Note: the PDK is modified. The flow below ran on ASAP7 with modified .lib files, in which the cells' delays, pin capacitances and power were randomly rescaled. The results are therefore not those of the original ASAP7. The other PDK files (.lef, .gds, wire RC) are unchanged.

## src/rtl/bcd_display_pkg.sv

```systemverilog
// Shared constants for the BCD display scanner: segment patterns and slot phases.
// Segment bit order is {g,f,e,d,c,b,a}, active-high.
package bcd_display_pkg;

  localparam int SEG_W = 7;

  localparam logic [SEG_W-1:0] SEG_0    = 7'b0111111;
  localparam logic [SEG_W-1:0] SEG_1    = 7'b0000110;
  localparam logic [SEG_W-1:0] SEG_2    = 7'b1011011;
  localparam logic [SEG_W-1:0] SEG_3    = 7'b1001111;
  localparam logic [SEG_W-1:0] SEG_4    = 7'b1100110;
  localparam logic [SEG_W-1:0] SEG_5    = 7'b1101101;
  localparam logic [SEG_W-1:0] SEG_6    = 7'b1111101;
  localparam logic [SEG_W-1:0] SEG_7    = 7'b0000111;
  localparam logic [SEG_W-1:0] SEG_8    = 7'b1111111;
  localparam logic [SEG_W-1:0] SEG_9    = 7'b1101111;
  localparam logic [SEG_W-1:0] SEG_DASH = 7'b1000000;

  typedef enum logic {
    PH_GUARD = 1'b0,
    PH_DRIVE = 1'b1
  } slot_phase_t;

endpackage

```

## src/rtl/bcd_to_seg7.sv

```systemverilog
// Combinational BCD nibble to seven-segment decoder.
// Non-decimal nibbles render as a dash so a corrupted counter is visible.
module bcd_to_seg7
  import bcd_display_pkg::*;
(
  input  logic [3:0]       bcd,
  output logic [SEG_W-1:0] seg
);

  always_comb begin
    seg = SEG_DASH;
    case (bcd)
      4'd0:    seg = SEG_0;
      4'd1:    seg = SEG_1;
      4'd2:    seg = SEG_2;
      4'd3:    seg = SEG_3;
      4'd4:    seg = SEG_4;
      4'd5:    seg = SEG_5;
      4'd6:    seg = SEG_6;
      4'd7:    seg = SEG_7;
      4'd8:    seg = SEG_8;
      4'd9:    seg = SEG_9;
      default: seg = SEG_DASH;
    endcase
  end

endmodule

```

## src/rtl/bcd_display_scanner.sv

```systemverilog
// Multiplexed seven-segment scanner: two-stage capture of asynchronous counter
// outputs, once-per-frame shadow load, guarded digit slots, leading-zero blanking.
module bcd_display_scanner
  import bcd_display_pkg::*;
#(
  parameter int NDIGITS     = 4,
  parameter int REFRESH_DIV = 1000,
  parameter int GUARD       = 50
) (
  input  logic                   Clk,
  input  logic                   Clr,
  input  logic [4*NDIGITS-1:0]   Bcd,
  input  logic [NDIGITS-1:0]     Dp,
  input  logic                   Blank_En,
  output logic [SEG_W-1:0]       Seg,
  output logic                   Dp_Out,
  output logic [NDIGITS-1:0]     An,
  output logic                   Frame
);

  localparam int CAP_W = 5 * NDIGITS;
  localparam int CNT_W = $clog2(REFRESH_DIV);
  localparam int IDX_W = (NDIGITS > 1) ? $clog2(NDIGITS) : 1;

  logic [CAP_W-1:0]     s1_reg, s2_reg, shadow_reg, shadow_next;
  logic [CNT_W-1:0]     cnt_reg, cnt_next;
  logic [IDX_W-1:0]     idx_reg, idx_next;
  logic [SEG_W-1:0]     seg_reg, seg_next;
  logic [NDIGITS-1:0]   an_reg, an_next;
  logic                 dp_out_reg, dp_out_next;
  logic                 frame_reg, frame_next;

  logic                 cnt_last, idx_last, frame_edge, stable;
  logic [4*NDIGITS-1:0] shadow_bcd;
  logic [NDIGITS-1:0]   shadow_dp;
  logic [3:0]           nib [NDIGITS];
  logic [NDIGITS-1:0]   nz, sup;
  logic [3:0]           nib_sel;
  logic                 dp_sel, sup_sel;
  logic [NDIGITS-1:0]   onehot;
  logic [SEG_W-1:0]     seg_dec;
  slot_phase_t          phase;

  assign shadow_bcd = shadow_reg[4*NDIGITS-1:0];
  assign shadow_dp  = shadow_reg[CAP_W-1:4*NDIGITS];

  assign cnt_last   = (cnt_reg == CNT_W'(REFRESH_DIV - 1));
  assign idx_last   = (idx_reg == IDX_W'(NDIGITS - 1));
  assign frame_edge = cnt_last && idx_last;
  assign stable     = (s1_reg == s2_reg);

  // A digit is suppressed when it and every more significant nibble are zero.
  genvar gi;
  generate
    for (gi = 0; gi < NDIGITS; gi++) begin : g_digit
      assign nib[gi] = shadow_bcd[4*gi +: 4];
      assign nz[gi]  = |nib[gi];
      if (gi == 0) begin : g_lsd
        assign sup[gi] = 1'b0;
      end else begin : g_upper
        assign sup[gi] = Blank_En & ~(|nz[NDIGITS-1:gi]);
      end
    end
  endgenerate

  generate
    if (GUARD == 0) begin : g_no_guard
      assign phase = PH_DRIVE;
    end else begin : g_guard
      assign phase = (cnt_reg >= CNT_W'(GUARD)) ? PH_DRIVE : PH_GUARD;
    end
  endgenerate

  always_comb begin
    nib_sel = 4'd0;
    dp_sel  = 1'b0;
    sup_sel = 1'b0;
    onehot  = '0;
    for (int i = 0; i < NDIGITS; i++) begin
      if (idx_reg == IDX_W'(i)) begin
        nib_sel   = nib[i];
        dp_sel    = shadow_dp[i];
        sup_sel   = sup[i];
        onehot[i] = 1'b1;
      end
    end
  end

  bcd_to_seg7 u_dec (
    .bcd (nib_sel),
    .seg (seg_dec)
  );

  always_comb begin
    cnt_next    = cnt_last ? '0 : cnt_reg + CNT_W'(1);
    idx_next    = idx_reg;
    shadow_next = shadow_reg;
    frame_next  = frame_edge;
    seg_next    = '0;
    an_next     = '0;
    dp_out_next = 1'b0;
    if (cnt_last) begin
      idx_next = idx_last ? '0 : idx_reg + IDX_W'(1);
    end
    // An unsettled capture keeps the previous frame rather than showing a glitch.
    if (frame_edge && stable) begin
      shadow_next = s2_reg;
    end
    if (phase == PH_DRIVE) begin
      dp_out_next = dp_sel;
      if (!sup_sel) begin
        an_next  = onehot;
        seg_next = seg_dec;
      end
    end
  end

  always_ff @(posedge Clk or negedge Clr) begin
    if (!Clr) begin
      s1_reg     <= '0;
      s2_reg     <= '0;
      shadow_reg <= '0;
      cnt_reg    <= '0;
      idx_reg    <= '0;
      seg_reg    <= '0;
      an_reg     <= '0;
      dp_out_reg <= 1'b0;
      frame_reg  <= 1'b0;
    end else begin
      s1_reg     <= {Dp, Bcd};
      s2_reg     <= s1_reg;
      shadow_reg <= shadow_next;
      cnt_reg    <= cnt_next;
      idx_reg    <= idx_next;
      seg_reg    <= seg_next;
      an_reg     <= an_next;
      dp_out_reg <= dp_out_next;
      frame_reg  <= frame_next;
    end
  end

  assign Seg    = seg_reg;
  assign An     = an_reg;
  assign Dp_Out = dp_out_reg;
  assign Frame  = frame_reg;

endmodule

```

## config.mk

```make
export PLATFORM = asap7
export DESIGN_NAME = bcd_display_scanner
export DESIGN_NICKNAME = d
export VERILOG_FILES = /design/src/rtl/bcd_display_pkg.sv /design/src/rtl/bcd_to_seg7.sv /design/src/rtl/bcd_display_scanner.sv
export SDC_FILE = /design/constraint.sdc
export NUM_CORES = 1
export LEC_CHECK = 0
export BUFFER_PORTS_ARGS = -buffer_cell BUFx4_ASAP7_75t_R
export CORE_ASPECT_RATIO = 1.25
export CORE_MARGIN = 1
export CORE_UTILIZATION = 50
export CORNER = WC
export CTS_BUF_LIST = BUFx4_ASAP7_75t_R
export DETAILED_ROUTE_END_ITERATION = 6
export PLACE_DENSITY = 0.8
export SLEW_MARGIN = 30
export SYNTH_ARGS = -nofsm -noshare
export SYNTH_HDL_FRONTEND = slang
export SYNTH_SLANG_ARGS = --single-unit
export WC_NLDM_LIB_FILES = /design/modified/asap7sc7p5t_AO_RVT_SS_nldm_211120.lib /design/modified/asap7sc7p5t_INVBUF_RVT_SS_nldm_220122.lib /design/modified/asap7sc7p5t_OA_RVT_SS_nldm_211120.lib /design/modified/asap7sc7p5t_SIMPLE_RVT_SS_nldm_211120.lib /design/modified/asap7sc7p5t_SEQ_RVT_SS_nldm_220123.lib
```

## constraint.sdc

```tcl
# times in ps, capacitances in fF
create_clock -name Clk -period 950 [get_ports Clk]
set_clock_uncertainty 10 [all_clocks]
set_input_delay 47.5 -clock Clk [delete_from_list [all_inputs] [get_ports Clk]]
set_output_delay 47.5 -clock Clk [all_outputs]
set_load 1 [all_outputs]
```

## asap7_excerpts/config.mk

```make
# Excerpt of asap7/config.mk
# A value set with ?= is a default, which the design's own settings replace.
export DONT_USE_CELLS          = *x1p*_ASAP7* *xp*_ASAP7*
export DONT_USE_CELLS          += SDF* ICG*
export PLACE_DENSITY ?= 0.60
export MIN_ROUTING_LAYER       ?= M2
export MIN_CLK_ROUTING_LAYER   ?= M4
export MAX_ROUTING_LAYER       ?= M7
```

## asap7_excerpts/tech.lef

```lef
# Excerpt of asap7/lef/asap7_tech_1x_201209.lef
LAYER M2
  TYPE ROUTING ;
  DIRECTION HORIZONTAL ;
  WIDTH 0.018 ;
  PITCH 0.045 0.036 ;
END M2
LAYER M3
  TYPE ROUTING ;
  DIRECTION VERTICAL ;
  PITCH 0.036 ;
  WIDTH 0.018 ;
END M3
LAYER M4
  TYPE ROUTING ;
  DIRECTION HORIZONTAL ;
  PITCH 0.048 ;
  WIDTH 0.024 ;
END M4
LAYER M5
  TYPE ROUTING ;
  DIRECTION VERTICAL ;
  PITCH 0.048 ;
  WIDTH 0.024 ;
END M5
LAYER M6
  TYPE ROUTING ;
  DIRECTION HORIZONTAL ;
  PITCH 0.064 ;
  WIDTH 0.032 ;
END M6
LAYER M7
  TYPE ROUTING ;
  DIRECTION VERTICAL ;
  PITCH 0.064 ;
  WIDTH 0.032 ;
  TYPE ROUTING ;
  DIRECTION VERTICAL ;
END M7
# Excerpt of asap7/lef/asap7sc7p5t_28_R_1x_220121a.lef
SITE asap7sc7p5t
  CLASS CORE ;
  SIZE 0.054 BY 0.270 ;
END asap7sc7p5t
```

## asap7_excerpts/setRC.tcl

```tcl
# Excerpt of asap7/setRC.tcl
# kohm/um and fF/um, for estimates until the routed wires are extracted.
set_layer_rc -layer M2 -resistance 4.62311E-02 -capacitance 1.84542E-01
set_layer_rc -layer M3 -resistance 3.63251E-02 -capacitance 1.53955E-01
set_layer_rc -layer M4 -resistance 2.03083E-02 -capacitance 1.89434E-01
set_layer_rc -layer M5 -resistance 1.93005E-02 -capacitance 1.71593E-01
set_layer_rc -layer M6 -resistance 1.18619E-02 -capacitance 1.76146E-01
set_layer_rc -layer M7 -resistance 1.25311E-02 -capacitance 1.47030E-01
set_wire_rc -signal -resistance 3.23151E-02 -capacitance 1.73323E-01
set_wire_rc -clock -resistance 5.13971E-02 -capacitance 1.44549E-01
```

## asap7_excerpts/modified/cells.lib

```liberty
/* modified .lib: these are not the original PDK's values */
/* Excerpt of the modified library that the flow read. It holds, for a selection of cell families,
   the type with the most total area after synthesis of run 1. It also covers part of the worst
   setup path after layout of run 1. Some of that path's arcs have their delay table, with only the
   index points near the path's slews and loads. Of an arc's conditions, only those that set its
   delay on the path are kept. The other tables are samples, cut to their first index points. All
   files have the units and conditions of the first. Other cells, attributes and tables are omitted.
   */
/* /design/modified/asap7sc7p5t_AO_RVT_SS_nldm_211120.lib (modified) */
library (asap7sc7p5t_AO_RVT_SS_nldm_211120) {
  delay_model : table_lookup;
  capacitive_load_unit (1,ff);
  leakage_power_unit : "1pW";
  time_unit : "1ps";
  voltage_unit : "1V";
  nom_voltage : 0.63;
  lu_table_template (delay_template_7x7_x1) {
    variable_1 : input_net_transition;
    variable_2 : total_output_net_capacitance;
  }
  cell (AO21x1_ASAP7_75t_R) {
    area : 0.08748;
    leakage_power () {
      value : 1420.06;
    }
    pin (Y) {
      direction : output;
      function : "(A1 * A2) + (B)";
      max_capacitance : 46.08;
      timing () {
        related_pin : "A1";
        timing_sense : positive_unate;
        timing_type : combinational;
        cell_rise (delay_template_7x7_x1) {
          index_1 ("5, 10, 20");
          index_2 ("0.72, 1.44, 2.88");
          values ( \
            "14.2276, 17.2552, 22.8331", \
            "14.9557, 17.985, 23.5622", \
            "16.3639, 19.3735, 24.9524" \
          );
        }
      }
    }
    pin (A1) {
      direction : input;
      capacitance : 0.370444;
    }
    pin (A2) {
      direction : input;
      capacitance : 0.380341;
    }
    pin (B) {
      direction : input;
      capacitance : 0.380982;
    }
  }
}
/* /design/modified/asap7sc7p5t_INVBUF_RVT_SS_nldm_220122.lib (modified) */
library (asap7sc7p5t_INVBUF_RVT_SS_nldm_211120) {
  lu_table_template (delay_template_7x7_x1) {
    variable_1 : input_net_transition;
    variable_2 : total_output_net_capacitance;
  }
  power_lut_template (power_template_7x7_x1) {
    variable_1 : input_transition_time;
    variable_2 : total_output_net_capacitance;
  }
  cell (BUFx3_ASAP7_75t_R) {
    area : 0.08748;
    leakage_power () {
      value : 4384.72;
    }
    pin (Y) {
      direction : output;
      function : "A";
      max_capacitance : 92.16;
      timing () {
        related_pin : "A";
        timing_sense : positive_unate;
        timing_type : combinational;
        cell_rise (delay_template_7x7_x1) {
          index_1 ("5, 10, 20");
          index_2 ("1.44, 2.88, 5.76");
          values ( \
            "16.4253, 19.2943, 24.3797", \
            "17.7724, 20.6292, 25.7243", \
            "20.6288, 23.4666, 28.5546" \
          );
        }
      }
    }
    pin (A) {
      direction : input;
      capacitance : 0.605338;
    }
  }
  cell (INVx1_ASAP7_75t_R) {
    area : 0.04374;
    leakage_power () {
      value : 1308.24;
    }
    pin (Y) {
      direction : output;
      function : "!A";
      max_capacitance : 46.08;
      timing () {
        related_pin : "A";
        timing_sense : negative_unate;
        timing_type : combinational;
        cell_rise (delay_template_7x7_x1) {
          index_1 ("5, 10");
          index_2 ("0.72, 1.44, 2.88");
          values ( \
            "6.35906, 9.35891, 15.2824", \
            "7.49152, 10.5121, 16.4423" \
          );
        }
      }
      internal_power () {
        related_pin : "A";
        rise_power (power_template_7x7_x1) {
          index_1 ("5, 10, 20");
          index_2 ("0.72, 1.44");
          values ( \
            "0.106425, 0.108068", \
            "0.103383, 0.105725", \
            "0.0998968, 0.101516" \
          );
        }
      }
    }
    pin (A) {
      direction : input;
      capacitance : 0.497739;
    }
  }
}
/* /design/modified/asap7sc7p5t_OA_RVT_SS_nldm_211120.lib (modified) */
library (asap7sc7p5t_OA_RVT_SS_nldm_211120) {
  lu_table_template (delay_template_7x7_x1) {
    variable_1 : input_net_transition;
    variable_2 : total_output_net_capacitance;
  }
  cell (OA21x2_ASAP7_75t_R) {
    area : 0.10206;
    leakage_power () {
      value : 2969.86;
    }
    pin (Y) {
      direction : output;
      function : "(A1 * B) + (A2 * B)";
      max_capacitance : 92.16;
      timing () {
        related_pin : "A2";
        timing_sense : positive_unate;
        timing_type : combinational;
        cell_rise (delay_template_7x7_x1) {
          index_1 ("80, 160, 320");
          index_2 ("1.44, 2.88");
          values ( \
            "38.388, 42.8138", \
            "48.6679, 53.1574", \
            "62.5216, 67.6779" \
          );
        }
      }
    }
    pin (A1) {
      direction : input;
      capacitance : 0.374494;
    }
    pin (A2) {
      direction : input;
      capacitance : 0.396335;
    }
    pin (B) {
      direction : input;
      capacitance : 0.388074;
    }
  }
}
/* /design/modified/asap7sc7p5t_SIMPLE_RVT_SS_nldm_211120.lib (modified) */
library (asap7sc7p5t_SIMPLE_RVT_SS_nldm_211120) {
  lu_table_template (delay_template_7x7_x1) {
    variable_1 : input_net_transition;
    variable_2 : total_output_net_capacitance;
  }
  power_lut_template (power_template_7x7_x1) {
    variable_1 : input_transition_time;
    variable_2 : total_output_net_capacitance;
  }
  cell (AND3x1_ASAP7_75t_R) {
    area : 0.08748;
    leakage_power () {
      value : 2110.92;
    }
    pin (Y) {
      direction : output;
      function : "(A * B * C)";
      max_capacitance : 46.08;
      timing () {
        related_pin : "A";
        timing_sense : positive_unate;
        timing_type : combinational;
        cell_rise (delay_template_7x7_x1) {
          index_1 ("5, 10");
          index_2 ("0.72, 1.44");
          values ( \
            "26.214, 30.9827", \
            "27.2035, 31.9441" \
          );
        }
      }
    }
    pin (A) {
      direction : input;
      capacitance : 0.373094;
    }
    pin (B) {
      direction : input;
      capacitance : 0.34757;
    }
    pin (C) {
      direction : input;
      capacitance : 0.347033;
    }
  }
  cell (NAND2x1_ASAP7_75t_R) {
    area : 0.08748;
    leakage_power () {
      value : 1305.47;
    }
    pin (Y) {
      direction : output;
      function : "(!A) + (!B)";
      max_capacitance : 46.08;
      timing () {
        related_pin : "A";
        timing_sense : negative_unate;
        timing_type : combinational;
        cell_rise (delay_template_7x7_x1) {
          index_1 ("5, 10, 20");
          index_2 ("0.72, 1.44, 2.88");
          values ( \
            "11.926, 15.7076, 23.1114", \
            "13.236, 17.05, 24.4845", \
            "16.0545, 19.8454, 27.2802" \
          );
        }
      }
    }
    pin (A) {
      direction : input;
      capacitance : 0.943397;
    }
    pin (B) {
      direction : input;
      capacitance : 0.942933;
    }
  }
  cell (NOR2x1_ASAP7_75t_R) {
    area : 0.08748;
    leakage_power () {
      value : 1771.81;
    }
    pin (Y) {
      direction : output;
      function : "(!A * !B)";
      max_capacitance : 46.08;
    }
    pin (A) {
      direction : input;
      capacitance : 0.714556;
    }
    pin (B) {
      direction : input;
      capacitance : 0.726297;
    }
  }
  cell (NOR3x1_ASAP7_75t_R) {
    area : 0.16038;
    pin (Y) {
      direction : output;
      function : "(!A * !B * !C)";
      max_capacitance : 46.08;
      timing () {
        related_pin : "B";
        timing_sense : negative_unate;
        timing_type : combinational;
        cell_rise (delay_template_7x7_x1) {
          index_1 ("40, 80");
          index_2 ("2.88, 5.76, 11.52, 23.04");
          values ( \
            "28.1656, 41.2641, 67.4756, 119.707", \
            "33.4856, 47.9621, 74.1978, 126.519" \
          );
        }
      }
    }
    pin (A) {
      direction : input;
      capacitance : 0.939854;
    }
    pin (B) {
      direction : input;
      capacitance : 0.91105;
    }
    pin (C) {
      direction : input;
      capacitance : 0.876759;
    }
  }
  cell (OR4x1_ASAP7_75t_R) {
    area : 0.10206;
    leakage_power () {
      value : 1848.98;
    }
    pin (Y) {
      direction : output;
      function : "(A) + (B) + (C) + (D)";
      max_capacitance : 46.08;
      timing () {
        related_pin : "D";
        timing_sense : positive_unate;
        timing_type : combinational;
        cell_fall (delay_template_7x7_x1) {
          index_1 ("10, 20");
          index_2 ("0.72, 1.44, 2.88");
          values ( \
            "33.5879, 37.2475, 43.1044", \
            "34.6289, 38.2933, 44.1484" \
          );
        }
      }
    }
    pin (A) {
      direction : input;
      capacitance : 0.432111;
    }
    pin (B) {
      direction : input;
      capacitance : 0.397706;
    }
    pin (C) {
      direction : input;
      capacitance : 0.394565;
    }
    pin (D) {
      direction : input;
      capacitance : 0.409458;
    }
  }
  cell (OR5x1_ASAP7_75t_R) {
    area : 0.11664;
    pin (Y) {
      direction : output;
      function : "(A) + (B) + (C) + (D) + (E)";
      max_capacitance : 46.08;
      timing () {
        related_pin : "A";
        timing_sense : positive_unate;
        timing_type : combinational;
        cell_fall (delay_template_7x7_x1) {
          index_1 ("10, 20");
          index_2 ("5.76, 11.52");
          values ( \
            "55.4199, 73.3793", \
            "56.3491, 74.3015" \
          );
        }
      }
    }
    pin (A) {
      direction : input;
      capacitance : 0.376785;
    }
    pin (B) {
      direction : input;
      capacitance : 0.339096;
    }
    pin (C) {
      direction : input;
      capacitance : 0.337891;
    }
    pin (D) {
      direction : input;
      capacitance : 0.33889;
    }
    pin (E) {
      direction : input;
      capacitance : 0.367903;
    }
  }
  cell (TIEHIx1_ASAP7_75t_R) {
    area : 0.04374;
    leakage_power () {
      value : 1.9862;
    }
    pin (H) {
      direction : output;
      function : "1";
    }
  }
  cell (XOR2x2_ASAP7_75t_R) {
    area : 0.16038;
    leakage_power () {
      value : 4575.23;
    }
    pin (Y) {
      direction : output;
      function : "(A * !B) + (!A * B)";
      max_capacitance : 92.16;
      timing () {
        related_pin : "A";
        timing_sense : positive_unate;
        timing_type : combinational;
        when : "!B";
        cell_fall (delay_template_7x7_x1) {
          index_1 ("20, 40, 80");
          index_2 ("1.44, 2.88");
          values ( \
            "46.1534, 52.0019", \
            "52.9321, 58.7137", \
            "64.9375, 70.9136" \
          );
        }
      }
      internal_power () {
        related_pin : "B";
        when : "!A";
        rise_power (power_template_7x7_x1) {
          index_1 ("5, 10");
          index_2 ("1.44, 2.88, 5.76");
          values ( \
            "0.136187, 0.140353, 0.145034", \
            "0.135351, 0.139349, 0.144069" \
          );
        }
      }
    }
    pin (A) {
      direction : input;
      capacitance : 0.643914;
    }
    pin (B) {
      direction : input;
      capacitance : 0.684879;
    }
  }
}
/* /design/modified/asap7sc7p5t_SEQ_RVT_SS_nldm_220123.lib (modified) */
library (asap7sc7p5t_SEQ_RVT_SS_nldm_220123) {
  lu_table_template (delay_template_7x7) {
    variable_1 : input_net_transition;
    variable_2 : total_output_net_capacitance;
  }
  power_lut_template (passive_power_template_7x1) {
    variable_1 : input_transition_time;
  }
  cell (DFFASRHQNx1_ASAP7_75t_R) {
    area : 0.37908;
    leakage_power () {
      value : 5285.79;
    }
    pin (QN) {
      direction : output;
      function : "IQN";
      max_capacitance : 46.08;
      timing () {
        related_pin : "CLK";
        timing_sense : non_unate;
        timing_type : rising_edge;
        cell_fall (delay_template_7x7) {
          index_1 ("20, 40");
          index_2 ("0.72, 1.44, 2.88");
          values ( \
            "78.1499, 86.659, 99.584", \
            "84.4337, 92.9419, 105.876" \
          );
        }
      }
    }
    pin (CLK) {
      direction : input;
      capacitance : 0.381904;
      internal_power () {
        when : "(!D * !RESETN * !SETN * !QN)";
        rise_power (passive_power_template_7x1) {
          index_1 ("5, 10");
          values ( \
            "0.271703, 0.269691" \
          );
        }
      }
    }
    pin (D) {
      direction : input;
      capacitance : 0.464474;
    }
    pin (RESETN) {
      direction : input;
      capacitance : 0.619542;
    }
    pin (SETN) {
      direction : input;
      capacitance : 0.903241;
    }
    ff (IQN,IQNN) {
      clear : "!SETN";
      clocked_on : "CLK";
      next_state : "!D";
      preset : "!RESETN";
    }
  }
}
```

(results with the modified .lib)
---- Word level (Yosys, flattened, before mapping) ----
Memory sizes are Yosys's and may differ from the RTL's.
Index checks and enable logic that the tools add are counted.
word-level totals
  register bits after elaboration ......... 85
  ROM bits ................................ 112
  input port bits ......................... 23
  output and inout bits ................... 13
  word-level logic and storage cells ...... 53
  memories kept ........................... 1
cells by class
  $add $sub $neg .......................... 2
  order comparisons ....................... 1
  equal/unequal tests ..................... 5
  multiplexer cells ....................... 23
  bitwise logic cells ..................... 6
  reduce and logical (&&, ||, !) cells .... 6
memories
  memory           depth  bits a word  read ports  clocked after Yosys merged registers in  wr ports  RTL line           text
  (no name shown)  16     7            1           0                                        0         bcd_to_seg7.sv:12  case (bcd)
operator list
  kind                                                                    number
  4-bit 2-to-1 mux                                                        6
  20-bit == test                                                          1
  7-bit 2-to-1 mux                                                        2
  1-bit 2-to-1 mux                                                        13
  12-bit OR reduction                                                     1
  10-bit by 1-bit adder with 10-bit output, second input constant         1
  10-bit == test, second input constant                                   1
  10-bit by 6-bit >= comparator with 1-bit output, second input constant  1
  10-bit 2-to-1 mux                                                       1
  8-bit OR reduction                                                      1
  2-bit == test, second input constant                                    2
  4-bit OR reduction                                                      1
  1-bit bitwise AND                                                       3
  1-bit inverter                                                          3
  2-bit by 1-bit adder with 2-bit output, second input constant           1
  2-bit by 1-bit == test with 1-bit output, second input constant         1
  1-bit logical AND                                                       2
  2-bit zero test                                                         1
  2-bit 2-to-1 mux                                                        1

---- Longest topological paths before layout ----
Gate-level depths: netlist of run 1.
  depth in word-level cells ............... 8
  mapped depth ............................ 9

---- Modules after synthesis ----
A second synthesis of run 1 with hierarchy kept.
second synthesis, totals
  cells, all modules ...................... 332
  area, all modules ....................... 55.346 sq um
modules (own cells, without submodules)
  module               instances  cells each  area each (sq um)  seq. area each (sq um)
  bcd_display_scanner  1          304         52.692             32.222
  bcd_to_seg7          1          28          2.654              0.000

---- Worst setup path after synthesis of run 1 ----
Ideal clock, no wire load.
  path type ............................... flip-flop to flip-flop
  start point ............................. register idx_reg[0]
  end point ............................... register seg_reg[0] (netlist: Seg[0])
  setup time .............................. 29.3 ps
  arrival ................................. 294.3 ps
  required time ........................... 910.7 ps
  setup slack ............................. 616.4 ps
  cell stages (with the launch flop) ...... 10
  period minus slack after synthesis ...... 333.6 ps
  cell sequence ........................... DFFASRHQNx1 BUFx6f BUFx12f BUFx4f OA211x2 BUFx3 NOR2x1 OA211x2 OA21x2 BUFx3
on the way
  cells in the longest elaborated chain, start to end .. 8
  elaborated cells between the ends (all ways) .. 14
  those cells by class .................... 3 x eq/ne; 9 x mux; 1 x reduce/logical; 1 x memory
RTL lines
  element                         RTL line                    text
  start: declaration              bcd_display_scanner.sv:27   logic [IDX_W-1:0] idx_reg, idx_next;
  start signal: assignment        bcd_display_scanner.sv:134  idx_reg <= idx_next;
  2-bit zero test                 bcd_display_scanner.sv:80   if (idx_reg == IDX_W'(i)) begin
  4-bit 2-to-1 mux (4 in series)  bcd_display_scanner.sv:80
  memory read 16 x 7 bit          --
  7-bit 2-to-1 mux (*)            bcd_display_scanner.sv:111  if (!sup_sel) begin
  7-bit 2-to-1 mux (*)            bcd_display_scanner.sv:109  if (phase == PH_DRIVE) begin
  net seg_next[0]                 bcd_display_scanner.sv:28   logic [SEG_W-1:0] seg_reg, seg_next;
  end signal: assignment          bcd_display_scanner.sv:135  seg_reg <= seg_next;
  end: declaration                bcd_display_scanner.sv:28
The timed path passes the listed nets; every way through them passes the cells marked *.
A chain may end at the register's enable or synchronous reset.

---- Worst setup path in the final report of run 1 ----
  start point ............................. register s1_reg[17]
  end point ............................... register shadow_reg[17]
on the way
  cells in the longest elaborated chain, start to end .. 2
RTL lines
  element                   RTL line                    text
  start: declaration        bcd_display_scanner.sv:25   logic [CAP_W-1:0] s1_reg, s2_reg, shadow_reg, shadow_next;
  start signal: assignment  bcd_display_scanner.sv:130  s1_reg <= {Dp, Bcd};
  20-bit == test            bcd_display_scanner.sv:50   assign stable = (s1_reg == s2_reg);
  1-bit logical AND         bcd_display_scanner.sv:106  if (frame_edge && stable) begin
  end signal: assignment    bcd_display_scanner.sv:132  shadow_reg <= shadow_next;
  end: declaration          bcd_display_scanner.sv:25
Every way passes these cells.

---- The excerpt's cells in the synthesized netlist of run 1 ----
cells by type
  cell              number  area of all instances (sq um)
  DFFASRHQNx1       85      32.222
  INVx1             78      3.412
  XOR2x2            21      3.368
  OR4x1             31      3.164
  OA21x2            26      2.654
  BUFx3             27      2.362
  NAND2x1           15      1.312
  AND3x1            10      0.875
  AO21x1            6       0.525
  NOR2x1            4       0.350
  OR5x1             2       0.233
  NOR3x1            1       0.160
  TIEHIx1           1       0.044
  other types (15)  79      8.252
  total             386     58.932

---- Worst setup path after layout of run 1, arc by arc ----
Extracted parasitics: loads include the wires, and delays are computed at the effective capacitance, not at the whole load.
launch
  path type ............................... flip-flop to flip-flop
  launch clock arrival .................... 67.2 ps
arc by arc
  cell         pins     edge in and out  wire delay to the input (ps)  input slew (ps)  load capacitance (fF)  arc delay (ps)  output arrival (ps)
  DFFASRHQNx1  CLK->QN  rise->fall       0.0                           25.4             1.33                   87.0            154.2
  XOR2x2       A->Y     fall->fall       0.1                           39.0             0.62                   49.3            203.6
  OR4x1        D->Y     fall->fall       0.1                           15.4             0.67                   33.8            237.5
  OR5x1        A->Y     fall->fall       0.1                           12.4             10.80                  70.2            307.9
  NOR3x1       B->Y     fall->rise       2.2                           77.9             9.97                   66.3            376.4
  OA21x2       A2->Y    rise->rise       1.3                           114.7            0.70                   40.5            418.2
at the end point
  arrival ................................. 418.3 ps
  required time ........................... 979.7 ps
  setup slack ............................. 561.4 ps

(results with the modified .lib)
==> flow_summary_export.csv, run 1 <==
group,metric,value,unit
drt,dr.pass1.iters,4,
die,die_x,11.71,um
cts,clk_pin_slew_worst_paths,25,ps
power,p_sw,0.02909,mW
setup_path,worstPathArrival,418,ps
sta,slew_headroom,63.81,%
sta,min_period,388.6,ps
sta,hold_viol,0,
die,die_h,14.14,um
sta,finalMaxSlewViolations,0,
power,p_comb_share,10.4,%
power,p_per_area,1885,nW/um^2
placement,port_buffers,35,
power,vdd_drop_max,627.2,uV
logic_synthesis,avgSynthCellArea,0.1527,um^2
flow_run,cap_violations,0,
power,p_int,0.09999,mW
power,power.leakage,989.5,nW
global_routing,grt_overflow,0,
drt,vias,3368,
setup_path,critPathKind,"flop to flop",
power,swShare,22.36,%
logic_synthesis,ys.flop_type,"DFFASRHQNx1",
finish,fin_nets,531,
power,clock_power_share,32.0,%
cts,clkLatencyLatePin,67,ps
setup_path,end_kind,"flop",
cts,cts_resized,0,
finish,drive_above_1_share,32.36,%
drt,ant_nets,0,
drt,drt-total-wl,811,um
setup_path,critPathRequiredTime,980,ps
sta,rsz0062_at_grt,"no",
cts,cts_tree,"done",
drt,routedWlPerCell,1.349,um
logic_synthesis,async_flop_share,100.0,%
finish,fillers,560,
cts,clk_path_buf_depth,2,
logic_synthesis,ys_ff_latch,85,
die,design.core.area,114.8,um^2
sta,tightest_slew,115.8,ps
global_routing,grt_start_max_net_pins,86,
die,io_pins,36,
logic_synthesis,synth-seq-area-share,54.68,%
finish,utilization,60.09,%
setup_path,worstPathMaxFanout,21,
power,seqPwrFrac,57.6,%
global_routing,grt_pass1_vias,3274,
die,num_rows,44,
finish,area_delta_synth_final,17.10,%
setup_path,critPathLaunchType,"flop",
sta,finalCritPeriodShare,40.91,%
drt,drc_errors,0,
global_routing,grt_use_total,6.378,%
die,start_util,51.32,%
logic_synthesis,yosys_warnings,1,
global_routing,grt_pass1_wl,1374,um
logic_synthesis,synth.distinct_cells,28,
sta,hold_slack,12.12,ps
cts,cts_hold_buf,40,
placement,gp_congestion,0.5714,
placement,hpwl,577.5,um
logic_synthesis,postSynthCellCount,386,
cts,cts_setup_buffers,0,
logic_synthesis,syn-cell-area,58.93,um^2
sta,fmax,2573,MHz
setup_path,r2r_setup_slack,561,ps
cts,root_buffer,"BUFx4",
sta,setup_viol,0,
drt,drt_iter0_drc,36,
sta,final.setup.tns,0,ps
die,dieArea,165.6,um^2
status,outcome,"finished clean",
cts,cts_made_buffers,9,
finish,antenna_cells,0,
drt,viasPerCell,5.604,
cts,clock_sinks,85,
cts,htreeDepth,3,
min_path,hold_class,"input pin to flop",
-- Yosys cell counts, types with 2 or more instances --
| cell | number | share of area (%) |
|---|---|---|
| XNOR2x2 | 2 | 0.54 |
| DFFASRHQNx1 | 85 | 55 |
| AO21x1 | 6 | 0.89 |
| AND3x1 | 10 | 1.5 |
| INVx1 | 78 | 5.8 |
| OA211x2 | 13 | 2.6 |
| OR3x1 | 7 | 1.0 |
| NAND2x1 | 15 | 2.2 |
| AOI21x1 | 4 | 0.79 |
| OR4x1 | 31 | 5.4 |
| BUFx2 | 21 | 2.6 |
| OAI22x1 | 3 | 0.74 |
| OA21x2 | 26 | 4.5 |
| OR2x2 | 7 | 1.0 |
| AND4x1 | 3 | 0.52 |
| OR5x1 | 2 | 0.40 |
| BUFx6f | 4 | 0.99 |
| XOR2x2 | 21 | 5.7 |
| NOR2x1 | 4 | 0.59 |
| BUFx3 | 27 | 4.0 |
| AND2x2 | 4 | 0.59 |
| OAI21x1 | 7 | 1.4 |
-- cells in the final DEF, fill, tap and decap left out --
master,instances
NAND2x1,15
OA211x2,13
XOR2x2,21
OR4x1,31
AO21x1,6
INVx1,82
OR2x2,7
BUFx16f,2
OR3x1,7
AOI21x1,4
OAI22x1,3
OAI21x1,7
OA21x2,26
OR5x1,2
AND2x2,4
AND5x1,1
AOI221x1,1
AND3x1,10
DFFASRHQNx1,85
BUFx4,44
BUFx2,44
NOR3x1,1
AND4x1,3
NOR2x1,4
TIEHIx1,85
INVx2,3
XNOR2x2,2
-- worst max-delay path: stages (launching register included) --
cell	delay [ps]
DFFASRHQNx1	87
XOR2x2	49
OR4x1	34
OR5x1	70
NOR3x1	66
OA21x2	41
-- area by class of cell --
cell class / count / area [um^2] / area share [%]
clock buffers: 9 / 0.9185 / 1.331
clock inverters: 7 / 0.3499 / 0.5071
inverters: 78 / 3.412 / 4.944
multi-input cells: 168 / 18.40 / 26.66
flip-flops and latches: 85 / 32.22 / 46.69
well taps: 88 / 2.566 / 3.719
tie cells: 85 / 3.718 / 5.388
repair buffers: 81 / 7.421 / 10.75
-- power by group through the flow --
stage,logic (mW),clock network (mW),registers [mW]
2_1_floorplan,0.00581,0,0.0764
3_3_place_gp,0.00949,0,0.0766
3_5_place_dp,0.00961,0,0.0766
4_1_cts,0.0123,0.0423,0.0750
5_1_grt,0.0143,0.0452,0.0751
6_report,0.0135,0.0417,0.0750
-- worst paths after layout --
path                                      start                    endpoint  cells past startpoint
setup reg to reg           s1_reg[17]$_DFF_PN0_  shadow_reg[17]$_DFFE_PN0P_                      5
max in group asynchronous                   Clr         s1_reg[4]$_DFF_PN0_                      5
min in group asynchronous                   Clr            Seg[1]$_DFF_PN0_                      4
hold reg to reg             s1_reg[6]$_DFF_PN0_         s2_reg[6]$_DFF_PN0_                      1
hold / removal                           Bcd[1]         s1_reg[1]$_DFF_PN0_                      3
setup / recovery           s1_reg[17]$_DFF_PN0_  shadow_reg[17]$_DFFE_PN0P_                      5
-- layer usage --
metal,up-vias,routed length (um),GRT usage (%)
M1,1360,-,-
M2,1847,275,12.45
M3,138,451,13.98
M4,23,62,1.995
M5,0,22,2.645
M6,0,0,0
M7,-,0,0
-- per-stage QoR --
stage / cells / cell area [um^2] / total power, mW / setup WS, ps
2_1_floorplan: 470 / 62.61 / 0.08226 / 616.4
3_5_place_dp: 540 / 63.96 / 0.08624 / 566.9
4_1_cts: 596 / 68.15 / 0.1296 / 562.5
5_1_grt: 601 / 69.01 / 0.1345 / 545.0
3_3_place_gp: 540 / 63.96 / 0.08606 / 573.4
6_report: 601 / 69.01 / 0.1301 / 561.4
-- cells by family after synthesis --
| group | share of synthesized area (%) |
|---|---|
| xor gates and xnor gates | 6.259 |
| DFF | 54.68 |
| AOI/OAI and AO/OA | 11.23 |
| other | 0.07422 |
| buffers and inverters | 14.03 |
| and+or+nand+nor | 13.73 |
Power figures use the tool's default switching activity.
==> run 2, diff against run 1 <==
==> constraint.sdc (replaced) <==
# times in ps, capacitances in fF
create_clock -name Clk -period 360 [get_ports Clk]
set_clock_uncertainty 10 [all_clocks]
set_input_delay 18 -clock Clk [delete_from_list [all_inputs] [get_ports Clk]]
set_output_delay 18 -clock Clk [all_outputs]
set_load 1 [all_outputs]
(results with the modified .lib)
==> run 2 against run 1 <==
Against the previous run: the run now ends with hold timing unresolved; maximum frequency grew 13%; non-clock buffer count grew 36; setup slack lost 550 ps; routed wire length grew 6.3%; utilization grew 1.8 points; critical path depth is the same; total power grew to 2.7 times the previous value; register-to-register slack lost 550 ps; clock-buffer cell count is the same; worst hold slack lost 15 ps; via count grew 5.1%; critical endpoint is now shadow_reg[8]$_DFFE_PN0P_; highest routed layer unchanged.
==> flow_summary_export.csv, run 2 (synthesized netlist as in run 1, its figures left out) <==
group,metric,value,unit
power,clock_power_share,31.9,%
sta,fmax,2896,MHz
setup_path,critPathKind,"flop to flop",
global_routing,grt_use_total,6.674,%
global_routing,grt_pass1_vias,3384,
die,die_x,11.71,um
power,p_int,0.2664,mW
drt,drt_iter0_drc,109,
drt,m3WireLength,484,um
die,io_pins,36,
finish,ff_latch_area,32.22,um^2
die,dieArea,165.6,um^2
sta,tightest_slew,160.6,ps
setup_path,worstPathMaxFanout,20,
sta,slew_headroom,49.81,%
drt,viasPerCell,5.566,
global_routing,grt_start_max_net_pins,64,
finish,area_delta_synth_final,20.68,%
power,swShare,22.81,%
die,die_h,14.14,um
setup_path,critPathLaunchType,"flop",
finish,post-route-cell-area,71.12,um^2
cts,cts_resized,0,
drt,drc_errors,0,
placement,gp_congestion,0.5405,
finish,drive_above_1_share,37.04,%
placement,place_area,64.27,um^2
power,power.leakage,1028,nW
finish,multiInputGateArea,18.40,um^2
power,p_per_area,4872,nW/um^2
global_routing,grt_pass1_wl,1435,um
sta,hold_viol,7,
finish,fillers,567,
die,design.core.area,114.8,um^2
sta,min_period,345.3,ps
cts,cts_setup_buffers,0,
placement,port_buffers,35,
drt,drt-m2-wl,291,um
cts,root_buffer,"BUFx4",
power,p_sw,0.07902,mW
placement,hpwl,579.6,um
cts,cts_made_buffers,9,
finish,antenna_cells,0,
cts,htreeDepth,3,
cts,clk_pin_slew_worst_paths,26,ps
die,start_util,51.32,%
drt,ant_nets,0,
finish,fin_nets,567,
power,p_comb_share,11.1,%
finish,utilization,61.93,%
setup_path,critPathRequiredTime,389,ps
drt,routedWlPerCell,1.355,um
sta,setup_viol,0,
drt,drt-total-wl,862,um
drt,vias,3540,
sta,rsz0062_at_grt,"no",
min_path,hold_class,"input pin to asynchronous set/reset pin",
power,vdd_drop_max,1718,uV
cts,cts_tree,"done",
sta,final.setup.tns,0,ps
status,violations,"hold timing",
finish,final_cell_mix,"85 x DFFASRHQNx1, 85 x TIEHIx1, 81 x BUFx2",
cts,clkLatencyLatePin,68,ps
sta,finalMaxSlewViolations,0,
cts,cts_hold_buf,67,
status,outcome,"finished with violations",
drt,dr_wl_m4,67,um
sta,finalCritPeriodShare,95.91,%
setup_path,end_kind,"flop",
drt,dr.pass1.iters,4,
setup_path,worstPathArrival,374,ps
global_routing,grt_overflow,0,
sta,hold_slack,-2.872,ps
cts,clk_path_buf_depth,2,
die,num_rows,44,
cts,clock_sinks,85,
flow_run,cap_violations,0,
power,seqPwrFrac,57.0,%
run 2: cell types whose count changed in the layout (fill, tap and decap cells not counted), sizes merged:
cell / delta
BUF: +36
INV: -1
run 2: final timing paths:
| kind | start | to | slack (ps) | depth (start not counted) |
|---|---|---|---|---|
| worst max-delay path | s1_reg[17]$_DFF_PN0_ | shadow_reg[8]$_DFFE_PN0P_ | 15 | 5 |
| worst min-delay path | Clr | shadow_reg[1]$_DFFE_PN0P_ | -3 | 3 |
| worst max register to register | s1_reg[17]$_DFF_PN0_ | shadow_reg[8]$_DFFE_PN0P_ | 15 | 5 |
| worst min register to register | s1_reg[9]$_DFF_PN0_ | s2_reg[9]$_DFF_PN0_ | 52 | 1 |
| max in group asynchronous | Clr | cnt_reg[0]$_DFF_PN0_ | 232 | 4 |
| min in group Clk | Dp[1] | s1_reg[17]$_DFF_PN0_ | 4 | 4 |
run 2: routing by layer:
metal / share of wire, % / GRT usage (%) / vias up
M7: 0 / 0 / -
M6: 0 / 0 / 0
M5: 2.1 / 2.141 / 0
M4: 7.8 / 2.578 / 19
M3: 56 / 14.85 / 147
M2: 34 / 12.87 / 1943
M1: - / - / 1431
run 2: layout make-up:
cell class                 count  area share [%]
sequential                    85           45.31
multi-input combinational    168           25.87
timing repair buffer         117           13.45
tie                           85           5.228
inverter                      78           4.797
tap                           88           3.608
clock buffer                   9           1.292
clock inverter                 6          0.4510
run 2: power groups by stage:
| stage | combinational [mW] | sequential (mW) | clock, mW |
|---|---|---|---|
| 2_1_floorplan | 0.0141 | 0.201 | 0 |
| 3_3_place_gp | 0.0241 | 0.202 | 0 |
| 3_5_place_dp | 0.0244 | 0.202 | 0 |
| 4_1_cts | 0.0360 | 0.198 | 0.112 |
| 5_1_grt | 0.0408 | 0.198 | 0.118 |
| 6_report | 0.0384 | 0.197 | 0.111 |
run 2: worst max-delay path, stage by stage, from the launching register on:
cell         delay, ps
DFFASRHQNx1         87
XOR2x2              49
OR4x1               33
OR5x1               39
NOR3x1              56
OA21x2              40
run 2: through the flow:
stage	total power, mW	hold WS, ps	std cells	setup WS (ps)
2_1_floorplan	0.2154	-17.71	470	26.41
3_3_place_gp	0.2257	18.86	544	25.08
3_5_place_dp	0.2262	18.96	544	18.92
4_1_cts	0.3454	0.06010	626	13.93
5_1_grt	0.3569	-0.3596	636	2.975
6_report	0.3465	-2.872	636	14.74
==> run 3, diff against run 2 <==
==> constraint.sdc (replaced) <==
# times in ps, capacitances in fF
create_clock -name Clk -period 400 [get_ports Clk]
set_clock_uncertainty 10 [all_clocks]
set_input_delay 20 -clock Clk [delete_from_list [all_inputs] [get_ports Clk]]
set_output_delay 20 -clock Clk [all_outputs]
set_load 1 [all_outputs]
(results with the modified .lib)
==> run 3 against run 2 <==
Against the previous run: the flow now finishes without violations; sequential power decreased by 9.6%; non-clock buffer count decreased by 11; combinational power decreased by 9.4%; worst hold slack improved by 7.6 ps; setup slack improved by 37 ps; via count decreased by 1.2%; clock power decreased by 12%; critical path type unchanged.
==> flow_summary_export.csv, run 3 (synthesized netlist as in run 1, its figures left out) <==
group,metric,value,unit
status,outcome,"finished clean",
drt,drt-m2-wl,295,um
setup_path,r2r_setup_slack,52,ps
global_routing,grt_pass1_vias,3416,
drt,routedWlPerCell,1.373,um
sta,min_period,348.1,ps
drt,vias,3497,
setup_path,critPathLaunchType,"flop",
sta,setup_slack,51.91,ps
setup_path,end_kind,"flop",
setup_path,r2r_cells,5,
setup_path,reg2reg_from,"s1_reg[17]$_DFF_PN0_",
sta,slew_headroom,65.15,%
cts,cts_tree,"done",
setup_path,worstSetupStartpoint,"s1_reg[17]$_DFF_PN0_",
global_routing,grt_overflow,0,
setup_path,slowest_stage,"DFFASRHQNx1",
setup_path,critPathKind,"flop to flop",
placement,gp_congestion,0.5533,
setup_path,timing.critical_path.buf_inv,0,
sta,rsz0062_at_grt,"no",
cts,clkLatencyLatePin,67,ps
setup_path,slowest_delay,89,ps
drt,drt-total-wl,858,um
finish,final_cell_mix,"85 x DFFASRHQNx1, 85 x TIEHIx1, 81 x INVx1",
cts,root_buffer,"BUFx4",
drt,dr_wl_m4,61,um
setup_path,worstPathArrival,377,ps
setup_path,critPathRequiredTime,429,ps
cts,htreeDepth,3,
finish,area_delta_synth_final,20.14,%
min_path,holdPathStages,4,
die,start_util,51.32,%
setup_path,cp_cell_sequence,"XOR2x2 -> OR4x1 -> OR5x1 -> NOR3x1 -> OA21x2",
placement,port_buffers,35,
sta,finalMaxSlewViolations,0,
power,power.leakage,1029,nW
die,design.core.area,114.8,um^2
power,vdd_drop_max,1439,uV
cts,clock_sinks,85,
cts,cts_hold_buf,63,
drt,viasPerCell,5.595,
die,num_rows,44,
drt,dr.pass1.iters,4,
setup_path,path_delay_family,"simple AND/OR/NAND/NOR gates",
sta,tightest_slew,111.5,ps
finish,antenna_cells,0,
flow_run,cap_violations,0,
cts,clk_path_buf_depth,2,
finish,utilization,61.66,%
cts,clk_pin_slew_worst_paths,25,ps
global_routing,grt_use_total,6.767,%
die,dieArea,165.6,um^2
placement,place_area,64.20,um^2
global_routing,grt_pass1_wl,1452,um
global_routing,grt_start_max_net_pins,84,
setup_path,cp_num_cells,5,
die,die_h,14.14,um
sta,hold_viol,0,
setup_path,worstPathMaxFanout,20,
finish,post-route-cell-area,70.80,um^2
sta,finalCritPeriodShare,87.02,%
cts,cts_setup_buffers,0,
finish,fin_nets,556,
die,io_pins,36,
drt,m3WireLength,481,um
placement,hpwl,580.8,um
cts,cts_made_buffers,9,
cts,cts_resized,0,
drt,drt_iter0_drc,75,
die,die_x,11.71,um
power,p_per_area,4388,nW/um^2
sta,setup_viol,0,
drt,drc_errors,0,
placement,place_ws,54.66,ps
min_path,hold_class,"input pin to flop",
sta,fmax,2873,MHz
sta,final.setup.tns,0,ps
min_path,hold_start,"Bcd[10]",
finish,drive_above_1_share,35.57,%
drt,ant_nets,0,
==> run 3: report_power, final <==
group	internal [mW]	leakage (nW)	total (mW)	switching [mW]
Clock	0.0440	28.9	0.0981	0.0541
Combinational	0.0212	757	0.0348	0.0129
Sequential	0.175	244	0.178	0.00280
==> run 3: layout make-up <==
type	count	area, um^2
tie cells	85	3.718
well taps	88	2.566
fillers	549	44.03
clock buffers	9	0.9185
multi-input cells	168	18.40
repair buffers	106	9.258
flip-flops and latches	85	32.22
inverters	78	3.412
clock inverters	6	0.3062
==> run 3: path summary, 6_finish.rpt <==
path / endpoint
max in group asynchronous: s1_reg[7]$_DFF_PN0_
setup reg to reg: shadow_reg[7]$_DFFE_PN0P_
hold reg to reg: s2_reg[12]$_DFF_PN0_
hold / removal: s1_reg[10]$_DFF_PN0_
setup / recovery: shadow_reg[7]$_DFFE_PN0P_
min in group asynchronous: Seg[3]$_DFF_PN0_
==> run 3: through the flow <==
step | cells | power, mW | hold WS [ps]
2_1_floorplan | 470 | 0.1940 | -15.71
3_3_place_gp | 543 | 0.2032 | 20.86
3_5_place_dp | 543 | 0.2037 | 20.95
4_1_cts | 621 | 0.3096 | 2.306
5_1_grt | 625 | 0.3204 | 0.3909
6_report | 625 | 0.3107 | 4.758
==> run 3: metal layers <==
metal / track usage (%) / vias up / part of all wire (%)
M7: 0 / - / 0
M6: 0 / 0 / 0
M5: 2.317 / 0 / 2.3
M4: 2.408 / 24 / 7.1
M3: 15.39 / 135 / 56
M2: 12.69 / 1929 / 34
M1: - / 1409 / -
==> run 3: worst reg2reg max path, stage delays in order, from the launching register on <==
cell         delay, ps
DFFASRHQNx1         89
XOR2x2              51
OR4x1               33
OR5x1               39
NOR3x1              56
OA21x2              42
